[src/rtl/shared_mem_ctrl_if.sv]
// shared_mem_ctrl_if: system address width and the shared cache/memory request-response port.
package system_widths_pkg;
    localparam int ADDR_W = 16;
endpackage

interface cache_mem_if;
    import system_widths_pkg::*;
    logic              mem_req_valid;
    logic              mem_req_ready;
    logic              mem_req_we;
    logic [ADDR_W-1:0] mem_req_addr;
    logic [7:0]        mem_req_write;
    logic              mem_resp_valid;
    logic [7:0]        mem_resp_data;
    modport slave (
        input  mem_req_valid, mem_req_we, mem_req_addr, mem_req_write,
        output mem_req_ready, mem_resp_valid, mem_resp_data
    );
    modport master (
        output mem_req_valid, mem_req_we, mem_req_addr, mem_req_write,
        input  mem_req_ready, mem_resp_valid, mem_resp_data
    );
endinterface

[src/rtl/shared_mem_ctrl.sv]
// shared_mem_ctrl: single-outstanding byte memory responder with a fixed response latency.
module shared_mem_ctrl #(
    parameter int DEPTH   = 256,
    parameter int LATENCY = 2
) (
    input logic       clk,
    input logic       resetN,
    cache_mem_if.slave mem_port
);
    localparam int IDX_W = $clog2(DEPTH);
    typedef enum logic [1:0] {IDLE, WAIT, RESP} state_t;
    state_t     state;
    logic [3:0] cnt;
    logic [7:0] mem [DEPTH];
    logic [IDX_W-1:0] idx;
    logic       unused_addr;
    // Upper address bits are deliberately dropped so addresses wrap onto the array.
    assign idx         = mem_port.mem_req_addr[IDX_W-1:0];
    assign unused_addr = ^mem_port.mem_req_addr;
    assign mem_port.mem_req_ready = (state == IDLE);
    always_ff @(posedge clk or negedge resetN) begin
        if (!resetN) begin
            state                   <= IDLE;
            cnt                     <= '0;
            mem_port.mem_resp_valid <= 1'b0;
            mem_port.mem_resp_data  <= 8'h00;
            mem                     <= '{default: 8'h00};
        end else begin
            case (state)
                IDLE: if (mem_port.mem_req_valid) begin
                    if (mem_port.mem_req_we) mem[idx] <= mem_port.mem_req_write;
                    mem_port.mem_resp_data <= mem_port.mem_req_we ? mem_port.mem_req_write : mem[idx];
                    if (LATENCY == 1) begin
                        state                   <= RESP;
                        mem_port.mem_resp_valid <= 1'b1;
                    end else begin
                        state <= WAIT;
                        cnt   <= 4'(LATENCY - 1);
                    end
                end
                WAIT: begin
                    cnt <= cnt - 4'd1;
                    if (cnt == 4'd1) begin
                        state                   <= RESP;
                        mem_port.mem_resp_valid <= 1'b1;
                    end
                end
                RESP: begin
                    state                   <= IDLE;
                    mem_port.mem_resp_valid <= 1'b0;
                end
                default: begin
                    state                   <= IDLE;
                    mem_port.mem_resp_valid <= 1'b0;
                end
            endcase
        end
    end
endmodule

[src/flat_wrapper.sv]
// flat-port wrapper written by rule: the top's interface ports become plain ports
module shared_mem_ctrl_flat 
#(
    parameter int DEPTH   = 256,
    parameter int LATENCY = 2
)
  (clk, resetN, mem_port_mem_req_valid, mem_port_mem_req_we, mem_port_mem_req_addr, mem_port_mem_req_write, mem_port_mem_req_ready, mem_port_mem_resp_valid, mem_port_mem_resp_data);
  cache_mem_if mem_port_i ();
  input logic clk;
  input logic resetN;
  input wire logic [$bits(mem_port_i.mem_req_valid)-1:0] mem_port_mem_req_valid;
  input wire logic [$bits(mem_port_i.mem_req_we)-1:0] mem_port_mem_req_we;
  input wire logic [$bits(mem_port_i.mem_req_addr)-1:0] mem_port_mem_req_addr;
  input wire logic [$bits(mem_port_i.mem_req_write)-1:0] mem_port_mem_req_write;
  output wire logic [$bits(mem_port_i.mem_req_ready)-1:0] mem_port_mem_req_ready;
  output wire logic [$bits(mem_port_i.mem_resp_valid)-1:0] mem_port_mem_resp_valid;
  output wire logic [$bits(mem_port_i.mem_resp_data)-1:0] mem_port_mem_resp_data;
  assign mem_port_i.mem_req_valid = mem_port_mem_req_valid;
  assign mem_port_i.mem_req_we = mem_port_mem_req_we;
  assign mem_port_i.mem_req_addr = mem_port_mem_req_addr;
  assign mem_port_i.mem_req_write = mem_port_mem_req_write;
  assign mem_port_mem_req_ready = mem_port_i.mem_req_ready;
  assign mem_port_mem_resp_valid = mem_port_i.mem_resp_valid;
  assign mem_port_mem_resp_data = mem_port_i.mem_resp_data;
  shared_mem_ctrl #(.DEPTH(DEPTH), .LATENCY(LATENCY)) u_core (.clk(clk), .resetN(resetN), .mem_port(mem_port_i));
endmodule
[config.mk]
export PLATFORM = ihp-sg13g2
export DESIGN_NAME = shared_mem_ctrl_flat
export DESIGN_NICKNAME = d
export VERILOG_FILES = /design/src/rtl/shared_mem_ctrl_if.sv /design/src/rtl/shared_mem_ctrl.sv /design/src/flat_wrapper.sv
export SDC_FILE = /design/constraint.sdc
export NUM_CORES = 2
export LEC_CHECK = 0
export BUFFER_PORTS_ARGS = -buffer_cell sg13g2_buf_4
export CAP_MARGIN = 20
export CORE_ASPECT_RATIO = 0.9
export CORE_MARGIN = 25
export CORE_UTILIZATION = 41
export DETAILED_ROUTE_END_ITERATION = 10
export PLACE_DENSITY = 0.58
export SYNTH_ARGS = -nofsm -noshare
export SYNTH_HDL_FRONTEND = slang
export SYNTH_SLANG_ARGS = --single-unit
[constraint.sdc]
create_clock -name clk -period 3.05 [get_ports clk]
set_clock_uncertainty 0.05 [all_clocks]
set_input_delay 0.1525 -clock clk [delete_from_list [all_inputs] [get_ports clk]]
set_output_delay 0.1525 -clock clk [all_outputs]
set_load 0.01 [all_outputs]
==> results.rst <==
.. list-table::
   :header-rows: 1

   * - Metric
     - Value
   * - Nets in the synthesized netlist
     - about 6,500
   * - Number of flip-flops and latches in the synthesized netlist
     - between 2,000 and 2,500
   * - Drc violations
     - 0
   * - Max frequency
     - ~400 MHz
   * - Fraction of the cycle the final worst path needs
     - about four fifths
   * - Most common cell in the netlist
     - sg13g2_mux2_1
   * - Delay contributed by the slowest stage of the critical path
     - approximately 0.43 ns
   * - RSZ-0062 raised after global routing
     - no
   * - Violated checks
     - max-fanout violations
   * - Buffers from clock root to sink, at most
     - 4
   * - Layout Area Growth over Synthesis
     - 7.948%
   * - Crit-path cells
     - nor2_2, and2_2, buf_1, nand4_1, buf_2, nor2_1, buf_1, mux2_1
   * - Post-synth design cell area
     - ~0.18 sq mm
   * - Antenna violations before repair
     - 3
   * - CP arrival
     - about 2.8 ns
   * - Count of warnings emitted by yosys
     - 1
   * - Initial Util
     - about two fifths
   * - Most used standard cells in the synthesized netlist
     - sg13g2_mux2_1, sg13g2_dfrbpq_1, sg13g2_mux4_1
   * - Clock Latency Late Sink
     - 0.47 ns
   * - Core area
     - 0.4382 sq mm
   * - Placer Congestion
     - between 0.4 and 0.5
   * - Share of cells above drive strength 1
     - 10.98%
   * - Summed negative setup slack over all endpoints
     - 0 ns
   * - Most area-consuming cells after synthesis
     - sg13g2_dfrbpq_1, sg13g2_mux2_1, sg13g2_mux4_1, sg13g2_buf_8, sg13g2_buf_4
   * - Dominant cell type by area after synthesis
     - sg13g2_dfrbpq_1
   * - Post-DR wirelength/cell
     - between 50 and 60 microns
   * - CTS Buf Count
     - approximately 340
   * - Average instance area after synthesis
     - roughly 28 sq um
   * - Post-CTS Resized
     - 0
   * - DP HPWL
     - between 200 and 300 mm
   * - Max-fanout violation count
     - 2
   * - Slew at the pin closest to its max-slew limit
     - about 0.6 ns
   * - Number of nets in the layout
     - about 7,400
   * - Io pins
     - 38
   * - Required time of the worst setup path
     - 3.34 ns
   * - Number of well taps
     - 0
   * - Vias in the first global route
     - ~63,000
   * - Overflow after GRT
     - 0
   * - Largest net degree at the start of global routing
     - 17
   * - Final non-filler cell total
     - between 7,000 and 8,000
   * - Final core utilization
     - approximately 44%
   * - Portion of synthesized cell area occupied by the leading cell type
     - 56.06%
   * - Post-layout minimum cycle time
     - 2.493 ns
   * - Router iterations before antenna repair
     - 7
   * - Die Span Y
     - between 600 and 700 microns
   * - Die width
     - roughly 750 microns
   * - Post-CTS clock slew at the launch and capture registers of the worst setup and hold paths
     - approximately 0.020 ns
   * - Crit end category
     - flip-flop
   * - Worst Path Class, Setup
     - flip-flop to flip-flop
   * - Number of rows created at floorplan
     - about 170
   * - CP max-delay cell
     - sg13g2_nand4_1
   * - Cell at the root of the clock tree
     - sg13g2_buf_16
   * - Setup WS pre-CTS
     - about 0.35 ns
   * - CTS tree
     - done
   * - Critical Path Fanout Max
     - 8
   * - Count of pins over their slew limit
     - 0
   * - Sequential area share after synthesis
     - between 50% and 60%
   * - Ratio of total power to cell area
     - 339.0 mW/mm^2
   * - Via count
     - approximately 57,000
   * - Clock Sink Count
     - about 2,100
   * - Post-CTS Hold Buffers
     - 12
   * - Worst Slack Setup Final
     - about 0.56 ns
   * - Hold Vio Cnt, Final
     - 0
   * - Post-route design area
     - 0.1946 sq mm
   * - Via/cell ratio
     - between 7 and 8
   * - Worst IR Drop VDD
     - about 4.6 mV
   * - Die Footprint
     - between 0.5 and 0.6 sq mm
   * - Type of origin of the critical path
     - flip-flop
   * - Count of endpoints failing setup in the final report
     - 0
   * - Count of port buffers added during placement
     - 29
   * - GRT Util Overall
     - just under 10%
   * - Worst rel slew slack
     - around 76%
   * - Type of the most critical hold path
     - input pin to flip-flop
   * - Number of cells in the design after placement
     - 7,011
   * - Most frequent cell on the critical path
     - sg13g2_buf_1
   * - Wire length of the first global-routing pass
     - ~560 mm
   * - Iteration-0 DRC Markers
     - 3,030
   * - Level count of the clock H-tree
     - 6
   * - Primary flip-flop cell chosen by synthesis mapping
     - sg13g2_dfrbpq_1
   * - Dpl cell area
     - about 0.18 sq mm
   * - Leak pwr
     - approximately 17 uW
   * - Count of antenna-violating nets left after detailed routing
     - 0
   * - Count of cell types in the netlist
     - 34
   * - Buffer count from post-CTS setup fixing
     - 0
   * - Outcome
     - finished with violations
   * - Sum of routed wire length over all layers
     - around 400 mm
   * - Synthesized instance count
     - about 6,500
   * - Number of maximum-capacitance violations
     - 0
==> worst max-delay path: cells and delay by family (launching register included) <==
kind / cells / cell delay, ns
flip-flops: 1 / 0.22
multiplexers: 1 / 0.22
buffers and inverters: 3 / 0.83
AND/OR/NAND/NOR: 4 / 1.03
==> kinds of logic after synthesis <==
kind of cell	after synthesis	synth area share, %
and+or+nand+nor	704	3.559
muxes	2593	31.63
buffers and inverters	803	6.772
DFF	2063	56.06
AOI/OAI and AO/OA	344	1.976
==> metrics by stage <==
step,power [uW],hold slack [ns]
3_3_place_gp,41190,0.2381
2_1_floorplan,39900,0.1995
6_report,65980,0.1792
4_1_cts,65950,0.0007908
3_5_place_dp,41230,0.2483
5_1_grt,67200,0.04441
==> cell usage in the layout (no fill, tap or decap), drive strengths merged, types with 6 or more instances in the layout <==
cell type,instances
mux2,2095
dfrbpq,2063
buf,1644
mux4,498
nor2,305
a22oi,155
o21ai,106
nand2b,106
nand2,98
nand3,69
a21oi,50
nand4,33
a221oi,26
nor2b,26
and2,21
nor3,14
dlygate4sd3,12
nand3b,11
inv,9
or2,8
a21o,7
antennanp,6
==> state kept, by name (all words and copies together), names as in the netlist <==
signal                          cells
u_core.cnt                          4
u_core.mem_port.mem_resp_data       8
u_core.mem                       2048
u_core.state                        2
u_core.mem_port.mem_resp_valid      1
==> power breakdown <==
group          internal, uW  total [uW]  switching, uW
Sequential            37400       37700            272
Clock                 16500       25000           8530
Combinational          1460        3280           1820
==> metal layers <==
| metal | vias up | GRT usage, % | wire length [microns] |
|---|---|---|---|
| Metal1 | 27675 | - | - |
| Metal2 | 28387 | 21.78 | 195500 |
| Metal3 | 869 | 17.49 | 195200 |
| Metal4 | 19 | 0.2546 | 8767 |
| Metal5 | - | 0.02160 | 407 |
==> area by class of cell <==
cell class,count,area (sq um)
Clock inverter,1,5.443
Multi-Input combinational cell,3641,67010
Clock buffer,345,15650
Antenna cell,6,32.66
Fill cell,23674,243600
Sequential cell,2063,101100
Inverter,8,47.17
Timing Repair Buffer,1311,10800
==> path summary, 6_finish.rpt <==
path,startpoint,to,slack (ns),depth (start not counted)
min,mem_port_mem_req_addr[6],u_core.mem_port.mem_resp_data[3],0.18,4
max reg2reg,u_core.state[1],u_core.mem[1516],0.56,8
max in group asynchronous,resetN,u_core.mem[1919],1.45,7
max,u_core.state[1],u_core.mem[1516],0.56,8
min in group asynchronous,resetN,u_core.mem[1869],0.42,3
min reg2reg,u_core.mem_port.mem_resp_valid,u_core.mem_port.mem_resp_valid,0.26,2
Power figures use the tool's default switching activity.
